File: config.mk
export PLATFORM = ihp-sg13g2
export DESIGN_NAME = sync_down_cntr
export DESIGN_NICKNAME = d
export VERILOG_FILES = /design/src/rtl/sync_down_cntr.sv
export SDC_FILE = /design/constraint.sdc
export NUM_CORES = 1
export LEC_CHECK = 0
export BUFFER_PORTS_ARGS = -buffer_cell sg13g2_buf_2
export CORE_AREA = 30 30 93 96
export CTS_BUF_LIST = sg13g2_buf_8
export DETAILED_ROUTE_END_ITERATION = 8
export DIE_AREA = 0 0 123 126
export PLACE_DENSITY = 0.39
export SLEW_MARGIN = 20
export SYNTH_ARGS = -nofsm -noshare
export SYNTH_HDL_FRONTEND = slang
export SYNTH_SLANG_ARGS = --single-unit
File: constraint.sdc
create_clock -name clk -period 1.2 [get_ports clk]
set_input_delay 0.12 -clock clk [delete_from_list [all_inputs] [get_ports clk]]
set_output_delay 0.12 -clock clk [all_outputs]
set_load 0.005 [all_outputs]
File: src/rtl/sync_down_cntr.sv
// Synchronous down counter with load, terminal count and expiry pulse.
// Define SYNC_DOWN_CNTR_RELOAD_EN for free-running reload instead of one-shot halt.
module sync_down_cntr #(
  parameter int unsigned WIDTH = 3
) (
  input  logic             clk,
  input  logic             clear,
  input  logic             en,
  input  logic             load,
  input  logic [WIDTH-1:0] load_val,
  output logic [WIDTH-1:0] q,
  output logic             tc,
  output logic             done,
  output logic             busy
);

  localparam logic [0:0] StCount = 1'b0;
  localparam logic [0:0] StHalt  = 1'b1;

  localparam logic [WIDTH-1:0] AllOnes = {WIDTH{1'b1}};

  logic [0:0]       state_q, state_d;
  logic [WIDTH-1:0] cnt_q, cnt_d;
  logic             done_q, done_d;
  logic             busy_q, busy_d;
  logic             cnt_zero;
  logic             expire;

`ifdef SYNC_DOWN_CNTR_RELOAD_EN
  logic [WIDTH-1:0] reload_q, reload_d;
`endif

  assign cnt_zero = (cnt_q == '0);
  assign tc       = (state_q == StCount) && en && cnt_zero;
  // tc may be high while load is asserted; only an unloaded tc counts as expiry.
  assign expire   = tc && !load;

  always_comb begin
    state_d = state_q;
    cnt_d   = cnt_q;
    done_d  = 1'b0;
    busy_d  = busy_q;
`ifdef SYNC_DOWN_CNTR_RELOAD_EN
    reload_d = reload_q;
`endif

    if (clear) begin
      state_d = StCount;
      cnt_d   = AllOnes;
      busy_d  = 1'b1;
`ifdef SYNC_DOWN_CNTR_RELOAD_EN
      reload_d = AllOnes;
`endif
    end else if (load) begin
      state_d = StCount;
      cnt_d   = load_val;
      busy_d  = 1'b1;
`ifdef SYNC_DOWN_CNTR_RELOAD_EN
      reload_d = load_val;
`endif
    end else if (expire) begin
      done_d = 1'b1;
`ifdef SYNC_DOWN_CNTR_RELOAD_EN
      cnt_d   = reload_q;
      state_d = StCount;
      busy_d  = 1'b1;
`else
      cnt_d   = '0;
      state_d = StHalt;
      busy_d  = 1'b0;
`endif
    end else if ((state_q == StCount) && en) begin
      cnt_d = cnt_q - 1'b1;
    end
  end

  always_ff @(posedge clk) begin
    if (clear) begin
      state_q <= StCount;
      cnt_q   <= AllOnes;
      done_q  <= 1'b0;
      busy_q  <= 1'b1;
    end else begin
      state_q <= state_d;
      cnt_q   <= cnt_d;
      done_q  <= done_d;
      busy_q  <= busy_d;
    end
  end

`ifdef SYNC_DOWN_CNTR_RELOAD_EN
  always_ff @(posedge clk) begin
    if (clear) begin
      reload_q <= AllOnes;
    end else begin
      reload_q <= reload_d;
    end
  end
`endif

  assign q    = cnt_q;
  assign done = done_q;
  assign busy = busy_q;

endmodule

; ---- Word level (Yosys, flattened, before mapping)
; Cells that the tools add are included.
[totals]
output_inout_bits = 6
reg_bits = 6
elab_cells = 17
[op_classes]
n_mux = 4
n_reduce_logical = 7
bitwise_logic = 1
add_sub_neg = 1
[ops]
columns = cell, count
row1 = two-way mux 3 bit, 3
row2 = logical AND 1 bit, 3
row3 = zero test 3 bit, 1
row4 = nonzero test 3 bit, 1
row5 = subtractor 3 x 1 -> 3 bit (second input constant), 1
row6 = OR reduction 2 bit, 1
row7 = zero test 1 bit, 1
row8 = two-way mux 1 bit, 1
row9 = NOT 1 bit, 1

; ---- Longest topological paths before layout
; Gate-level depths: netlist (run 1).
[logic_depth]
depth_word = 6
mapped_depth = 3
depth_no_buf = 3

; ---- Least setup slack after synthesis (run 1)
; No wires, ideal clock.
[synth_timing]
kind = reg-to-reg
start = register state_q
end = register busy_q (netlist: busy)
stages_incl_launch_ff = 4
path_slack_ns = 0.485
path_buffers = 0
arrival_ns = 0.596
path_cell_list = dfrbpq_1 nand2b_2 or4_1 a21o_1
[synth_via]
elab_chain_len = 4
[synth_rtl]
columns = element, line_no
row1 = start: declaration, 22  ; logic [0:0] state_q, state_d;
row2 = start signal: assignment, 79  ; state_q <= StCount;
row3 = start signal: assignment, 84  ; state_q <= state_d;
row4 = NOT 1 bit, 34  ; assign tc = (state_q == StCount) && en && cnt_zero;
row5 = logical AND 1 bit (2 in a row), 34
row6 = logical AND 1 bit, 36  ; assign expire = tc && !load;
row7 = end signal: assignment, 87  ; busy_q <= busy_d;
row8 = end: declaration, 25  ; logic busy_q, busy_d;
; Every way passes these cells.
; A chain may end at the register's enable or synchronous reset.

; ---- Worst setup path in the final report (run 1)
[layout_timing]
start = register state_q
end = output tc
[layout_via]
elab_chain_len = 3
[layout_rtl]
columns = element, line_no
row1 = NOT 1 bit, 34
row2 = logical AND 1 bit (2 in a row), 34
row3 = end: declaration, 12  ; output logic tc,
; Every way passes these cells.

==> results.json, run 1 <==
{
  "cts.clk_slew.worst_paths_ps": 20,
  "area_growth_pct": 40.9,
  "hold_path_startpoint": "load_val[0]",
  "r2r_slack_ps": 420,
  "port_buffers": 12,
  "rr_startpoint": "state_q$_SDFFE_PP0P_",
  "synth_warnings": 1,
  "synth-seq-area-share_pct": 55.7,
  "cap_violations": 0,
  "cp.required_ps": 1080,
  "vias": 258,
  "dr.pass1.iters": 2,
  "fin_skew_ps": 0.255,
  "antenna_left": 0,
  "nets": 60,
  "cp_num_buf_inv": 2,
  "grt_busiest_layer": "Metal3",
  "initial_core_util_pct": 13.2,
  "drt_first_iter_violations": 11,
  "routed_wl_um": 1250,
  "ios": 13,
  "peakVddDrop_mv": 2.11,
  "grt_util_metal4_pct": 0,
  "hold_viol_final": 0,
  "tap_cells": 0,
  "placed_cells": 48,
  "worstPathArrival_ps": 780,
  "diodes": 0,
  "grt_max_degree": 8,
  "cts_num_sinks": 6,
  "end_kind": "primary output",
  "postCtsHoldBufs": 0,
  "cts_setup_buffers": 0,
  "stdcell_count": 51,
  "outcome": "complete, no violations",
  "ys.flop_type": "dfrbpq_1",
  "path_max_fanout": 6,
  "syn_avg_cell_area_um2": 17.0,
  "cp_cell_sequence": "nand2b_2 > or4_1 > inv_1 > buf_2",
  "p_per_area_nw_per_um2": 738,
  "synth_cell_type_count": 16,
  "grt_usage_pct": 1.21,
  "synthCells": 31,
  "min_path_type": "in2reg",
  "coreArea_um2": 4010,
  "grt_pass1_vias": 279,
  "grt_remaining_overflow": 0,
  "slowest_stage": "or4_1",
  "cpLargestDelayFamily": "simple AND/OR/NAND/NOR gates",
  "grt_first_pass_wirelength_um": 1850,
  "rsz0062_at_grt": "false",
  "synth_top_area_cell": "dfrbpq_1",
  "metal3_usage_pct": 2.81,
  "antenna_found_initial": 0,
  "max_slew_margin_pct": 95.3,
  "period_share_pct": 74.9,
  "synthTopCellsByCount": "dfrbpq_1, a21oi_1, inv_1",
  "rows": 17,
  "synth_top_cell_area_share_pct": 55.7,
  "fp.dieH_um": 126,
  "max_freq_mhz": 1110,
  "setup_viol": 0,
  "die_w_um": 123,
  "drcViolationCount": 0,
  "worstMarginPinSlew_ps": 118,
  "clk_latency_ps": 120,
  "cts_resized": 0,
  "routedWlPerCell_um": 24.5,
  "fin_setup_tns_ps": 0,
  "yosys_register_bits": 6,
  "critical_path_class": "reg2out",
  "cts_buffer_depth": 2,
  "viasPerCell": 5.06,
  "slowest_delay_ps": 230,
  "die-area_um2": 15500,
  "synthMostInstantiatedCell": "dfrbpq_1",
  "critPathLaunch": "state_q$_SDFFE_PP0P_",
  "layout_min_cycle_time_ps": 899,
  "slew_violations": 0,
  "drive_gt1_share_pct": 33.3,
  "cts_tree": "built",
  "cts_root_buffer": "buf_8",
  "metal2_usage_pct": 1.88,
  "synth_area_leaders": "dfrbpq_1, a21oi_1, or4_1",
  "numCtsBuffers": 3,
  "drv_fanout": 0,
  "gp_congestion": 0.520,
  "synth_area_um2": 528,
  "crit_path_start_kind": "flop",
  "leakagePower_nw": 207,
  "htreeDepth": 1
}
final cells by class:
class / count / area, um2
clock buffer: 3 / 70.8
fill: 294 / 3270
multi-input combinational: 21 / 210
inverter: 3 / 16.3
sequential: 6 / 294
tie: 6 / 43.5
timing repair buffer: 12 / 109
sequential cells by signal, summed over array words and instances, names as in the netlist:
signal   count
busy         1
done         1
state_q      1
q            3
per-layer routing:
metal,wire length (um),up-vias
Metal5,0,-
Metal4,0,0
Metal3,766,0
Metal2,483,111
Metal1,-,147
metrics by stage:
step / hold slack [ps] / setup slack (ps) / util [%] / power [mW] / cell area [um2]
floorplan: 228 / 485 / - / 0.289 / 564
global placement: 288 / 451 / 16.8 / 0.309 / 673
CTS: 187 / 291 / 18.6 / 0.555 / 744
detailed placement: 283 / 436 / 16.8 / 0.308 / 673
global route: 194 / 238 / 18.6 / 0.566 / 744
finish: 188 / 301 / 18.6 / 0.549 / 744
worst paths after layout:
| path | to | cells past startpoint |
|---|---|---|
| min reg2reg | state_q$_SDFFE_PP0P_ | 2 |
| min | q[0]$_SDFFE_PP1P_ | 3 |
| max | tc | 4 |
| max reg2reg | busy$_SDFFE_PP1P_ | 3 |
cell usage in the layout (no fill, tap or decap), drive strengths merged:
| cell type | instances |
|---|---|
| nor2b | 1 |
| tiehi | 6 |
| dfrbpq | 6 |
| buf | 15 |
| nor3 | 2 |
| a21o | 1 |
| nor2 | 2 |
| inv | 3 |
| or2 | 1 |
| a21oi | 5 |
| nand3 | 1 |
| or3 | 1 |
| nand2 | 1 |
| or4 | 2 |
| o21ai | 2 |
| nand2b | 2 |
tightest hold or removal path, cell delays in order:
cell     delay [ps]
buf_2            50
nor3_1           40
a21oi_1          40
cells by family (layout without fill, tap and decap cells):
| family | after synthesis | count (layout) | share of synthesized area (%) |
|---|---|---|---|
| DFF | 6 | 6 | 55.7 |
| other | 1 | 6 | 1.37 |
| AOI/OAI and AO/OA | 8 | 8 | 14.4 |
| buffers and inverters | 3 | 18 | 3.09 |
| and+or+nand+nor | 13 | 13 | 25.4 |
power by group:
part / switching [mW] / internal [mW]
combinational: 0.0157 / 0.0161
sequential: 0.00661 / 0.268
clock: 0.0596 / 0.183
Note: power is estimated with default switching activity, not from simulation.
==> run 2: changes to the inputs <==
==> constraint.sdc (replaced) <==
create_clock -name clk -period 0.8 [get_ports clk]
set_input_delay 0.08 -clock clk [delete_from_list [all_inputs] [get_ports clk]]
set_output_delay 0.08 -clock clk [all_outputs]
set_load 0.005 [all_outputs]
==> run 2 against run 1 <==
  * Non-clock buffer count rose by 2
  * Clock skew barely moved
  * Total power rose by 51%
  * First-iteration DRC count rose by 18%
  * Routed wire length rose by 0.40%
  * Setup slack got worse by 290 ps
  * Clock-buffer cell count did not move
  * Clock power rose by 51%
  * Critical path depth did not move
==> results.json, run 2 (synthesis gave the netlist of run 1 again) <==
{
  "outcome": "complete, no violations",
  "grt_usage_pct": 1.19,
  "cts_buffer_depth": 2,
  "path_max_fanout": 4,
  "grt_max_degree": 7,
  "rsz0062_at_grt": "true",
  "max_freq_mhz": 1260,
  "worstMarginPinSlew_ps": 106,
  "cp_num_buf_inv": 2,
  "routed_wl_um": 1260,
  "grt_pass1_vias": 297,
  "grt_first_pass_wirelength_um": 1820,
  "whs_ps": 149,
  "metal2_length_um": 483,
  "final_cell_mix": "buf_2, tiehi, a21oi_1, dfrbpq_1",
  "cp.required_ps": 720,
  "ios": 13,
  "layout_setup_ws_ps": 6.25,
  "cp_cell_sequence": "nand2b_2 > or4_1 > inv_1 > buf_2",
  "setup_viol": 0,
  "routedWlPerCell_um": 23.7,
  "p_per_area_nw_per_um2": 1090,
  "gp_congestion": 0.518,
  "cts_num_sinks": 6,
  "peakVddDrop_mv": 3.99,
  "area_growth_pct": 44.0,
  "cpLargestDelayFamily": "simple AND/OR/NAND/NOR gates",
  "fin_skew_ps": 0.381,
  "diodes": 0,
  "drt_first_iter_violations": 13,
  "placed_cell_area_um2": 688,
  "leakagePower_nw": 204,
  "crit_path_start_kind": "flop",
  "largest_reg_flops": 3,
  "place_ws_ps": 68.9,
  "htreeDepth": 1,
  "placed_cells": 50,
  "routed-wl-metal4_um": 0,
  "route.metal3.wl_um": 771,
  "period_share_pct": 99.2,
  "cts_tree": "built",
  "final_common_cell": "buf_2",
  "postCtsHoldBufs": 0,
  "slew_violations": 0,
  "initial_core_util_pct": 13.2,
  "layout_min_cycle_time_ps": 794,
  "antenna_found_initial": 0,
  "cap_violations": 0,
  "hold_viol_final": 0,
  "clk_latency_ps": 120,
  "fill_cells": 300,
  "fin_area_um2": 760,
  "slowest_stage": "or4_1",
  "fin_setup_tns_ps": 0,
  "cts_root_buffer": "buf_8",
  "critical_path_class": "reg2out",
  "die-area_um2": 15500,
  "drv_fanout": 0,
  "coreArea_um2": 4010,
  "grt_remaining_overflow": 0,
  "dr.pass1.iters": 2,
  "nets": 62,
  "dp_hpwl_um": 1050,
  "tap_cells": 0,
  "stdcell_count": 53,
  "antenna_left": 0,
  "die_w_um": 123,
  "max_slew_margin_pct": 95.8,
  "slowest_delay_ps": 200,
  "drcViolationCount": 0,
  "numCtsBuffers": 3,
  "rows": 17,
  "cts.clk_slew.worst_paths_ps": 20,
  "port_buffers": 12,
  "fp.dieH_um": 126,
  "viasPerCell": 5.00,
  "drive_gt1_share_pct": 34.0,
  "min_path_type": "in2reg",
  "vias": 265,
  "end_kind": "primary output",
  "worstPathArrival_ps": 710
}
==> run 2: metrics by stage <==
step | total power [mW] | utilization, %
after global routing | 0.858 | 19.0
after global placement | 0.466 | 17.1
after detailed placement | 0.466 | 17.1
after CTS | 0.839 | 19.0
final | 0.829 | 19.0
after floorplan | 0.433 | -
==> run 2: worst register-to-register path, stage delays in order, from the launching register on <==
cell and delay, ps:
dfrbpq_1 170, nand2b_2 100, buf_1 100, or4_1 190, nand3_1 40
==> run 2: layer usage <==
layer	part of all wire, %	vias up	global-route usage (%)
Metal5	0	-	0
Metal4	0	0	0
Metal2	38	116	1.79
Metal1	-	149	-
Metal3	61	0	2.79
==> run 2: worst paths after layout <==
kind / startpoint / endpoint / slack, ps / cells after the start
setup / recovery: state_q$_SDFFE_PP0P_ / tc / 6 / 4
hold / removal: load_val[0] / q[0]$_SDFFE_PP1P_ / 150 / 3
setup reg to reg: state_q$_SDFFE_PP0P_ / q[1]$_SDFFE_PP1P_ / 70 / 4
hold reg to reg: state_q$_SDFFE_PP0P_ / state_q$_SDFFE_PP0P_ / 290 / 2
==> run 2: where the power goes <==
group          total [mW]  switching (mW)  internal [mW]
clock               0.366          0.0916          0.275
combinational      0.0518          0.0257         0.0260
sequential          0.411         0.00810          0.403
total               0.829           0.125          0.704
==> run 2: cell type report <==
class                           instances  area, um2  share of cell area, %
Clock buffer                            3       70.8                   9.31
Inverter                                3       16.3                   2.15
Multi-Input combinational cell         21        210                   27.7
Sequential cell                         6        296                   38.9
Tie cell                                6       43.5                   5.73
Timing Repair Buffer                   14        123                   16.2
==> run 2: repair_timing <==
item | CTS | global route
setup buffers | 0 | 0
setup endpoints to repair | 1 | 1
resized for setup | 1 | 0
==> run 3: changes to the inputs <==
--- a/config.mk
+++ b/config.mk
@@ -10,7 +10,7 @@
 export CTS_BUF_LIST = sg13g2_buf_8
 export DETAILED_ROUTE_END_ITERATION = 8
 export DIE_AREA = 0 0 123 126
-export PLACE_DENSITY = 0.39
+export PLACE_DENSITY = 0.38
 export SLEW_MARGIN = 20
 export SYNTH_ARGS = -nofsm -noshare
 export SYNTH_HDL_FRONTEND = slang
==> run 3 against run 2 <==
  * Largest power group unchanged
  * Global-route usage up 0.090 points
  * The flow now finishes with violations (negative setup slack)
  * Via count up 0.75%
  * Worst hold slack worse by 3.3 ps
  * Clock power about the same
  * Sequential share of layout area down 1.3 points
==> results.json, run 3 (synthesis gave the netlist of run 1 again) <==
{
  "period_share_pct": 103,
  "numCtsBuffers": 3,
  "placed_cells": 51,
  "p_per_area_nw_per_um2": 1060,
  "r2r_slack_ps": -30,
  "power_uw": 828,
  "rsz0062_at_grt": "true",
  "critical_path_class": "reg2reg",
  "max_slew_margin_pct": 95.9,
  "dr.pass1.iters": 4,
  "slew_violations": 0,
  "cts_root_buffer": "buf_8",
  "multi_input_area_um2": 216,
  "postCtsHoldBufs": 0,
  "fin_util_pct": 19.5,
  "rr_startpoint": "state_q$_SDFFE_PP0P_",
  "max_freq_mhz": 1210,
  "worstMarginPinSlew_ps": 103,
  "viasPerCell": 4.85,
  "place_ws_ps": 77.0,
  "cts_buffer_depth": 2,
  "diodes": 0,
  "crit_path_start_kind": "flop",
  "layout_setup_ws_ps": -27.1,
  "grt_max_degree": 7,
  "hold_viol_final": 0,
  "worst-r2r-cell-count": 4,
  "gp_congestion": 0.520,
  "htreeDepth": 1,
  "cts_num_sinks": 6,
  "ios": 13,
  "worstPathArrival_ps": 830,
  "setup_viol": 2,
  "drcViolationCount": 0,
  "largest_reg_flops": 3,
  "violations": "negative setup slack",
  "critPathLaunch": "state_q$_SDFFE_PP0P_",
  "vias": 267,
  "dp_hpwl_um": 1050,
  "antenna_left": 0,
  "area_growth_pct": 48.1,
  "port_buffers": 12,
  "final_cell_mix": "buf_2, dfrbpq_1, tiehi",
  "rows": 17,
  "antenna_found_initial": 0,
  "coreArea_um2": 4010,
  "cap_violations": 0,
  "grt_pass1_vias": 309,
  "path_max_fanout": 3,
  "leakagePower_nw": 204,
  "layout_min_cycle_time_ps": 827,
  "r2r_end": "busy$_SDFFE_PP1P_",
  "grt_usage_pct": 1.28,
  "fin_skew_ps": 0.249,
  "peakVddDrop_mv": 7.65,
  "grt_remaining_overflow": 0,
  "endpoint": "busy$_SDFFE_PP1P_",
  "drt_first_iter_violations": 9,
  "final_common_cell": "buf_2",
  "min_path_type": "in2reg",
  "cts.clk_slew.worst_paths_ps": 20,
  "die_w_um": 123,
  "cts_tree": "built",
  "nets": 64,
  "tap_cells": 0,
  "routedWlPerCell_um": 23.0,
  "outcome": "finished, violations left",
  "whs_ps": 146,
  "end_kind": "flop",
  "die-area_um2": 15500,
  "grt_first_pass_wirelength_um": 1880,
  "initial_core_util_pct": 13.2,
  "stdcell_count": 55,
  "cp.required_ps": 800,
  "routed_wl_um": 1270,
  "drive_gt1_share_pct": 36.4,
  "clk_latency_ps": 120,
  "drv_fanout": 0,
  "fp.dieH_um": 126,
  "regArea_um2": 294,
  "fill_cells": 297
}
run 3: cell count changes in the layout (fill, tap and decap cells not counted):
| cell | before | now |
|---|---|---|
| a21oi_1 | 5 | 4 |
| a21oi_2 | 0 | 1 |
| buf_1 | 2 | 3 |
| buf_2 | 12 | 13 |
| dfrbpq_1 | 5 | 6 |
| dfrbpq_2 | 1 | 0 |
| inv_1 | 3 | 2 |
| inv_2 | 0 | 1 |
run 3: per-stage QoR:
stage	setup TNS, ps	area (um2)
global route	-144	782
detailed placement	0	695
floorplan	0	564
finish	-37.8	782
global placement	0	695
CTS	-6.47	766
run 3: critical path, cell delays in order (launching register included):
cell and delay, ps:
dfrbpq_1 170, nand2b_2 100, or4_1 240, buf_2 110, a21o_1 100
run 3: layout make-up:
type                       count  area share [%]
inverter                       3            2.32
timing repair buffer          16            17.9
multi-input combinational     21            27.6
clock buffer                   3            9.05
tie                            6            5.57
sequential                     6            37.6
run 3: how the worst min path moves through the flow:
stage / slack [ps] / from / endpoint / cells after the start
finish: 150 / load_val[0] / q[0]$_SDFFE_PP1P_ / 3
global route: 150 / load_val[0] / q[0]$_SDFFE_PP1P_ / 3
CTS: 140 / load_val[0] / q[0]$_SDFFE_PP1P_ / 3
detailed placement: 270 / load_val[0] / q[0]$_SDFFE_PP1P_ / 3
global placement: 280 / load_val[0] / q[0]$_SDFFE_PP1P_ / 3
floorplan: 190 / clear / q[2]$_SDFFE_PP1P_ / 2
run 3: where the power goes:
group	switching, mW	internal, mW
registers	0.00724	0.402
logic	0.0276	0.0272
clock network	0.0899	0.275
total	0.125	0.704
run 3: repair_timing:
item,in CTS,in global routing
setup endpoints to repair,1,1
pin swaps,0,3
setup buffers,0,1
resized for setup,0,3
run 3: layer usage:
layer,wire (um),track usage (%)
Metal3,795,2.99
Metal2,470,1.94
Metal4,0,0
Metal5,0,0
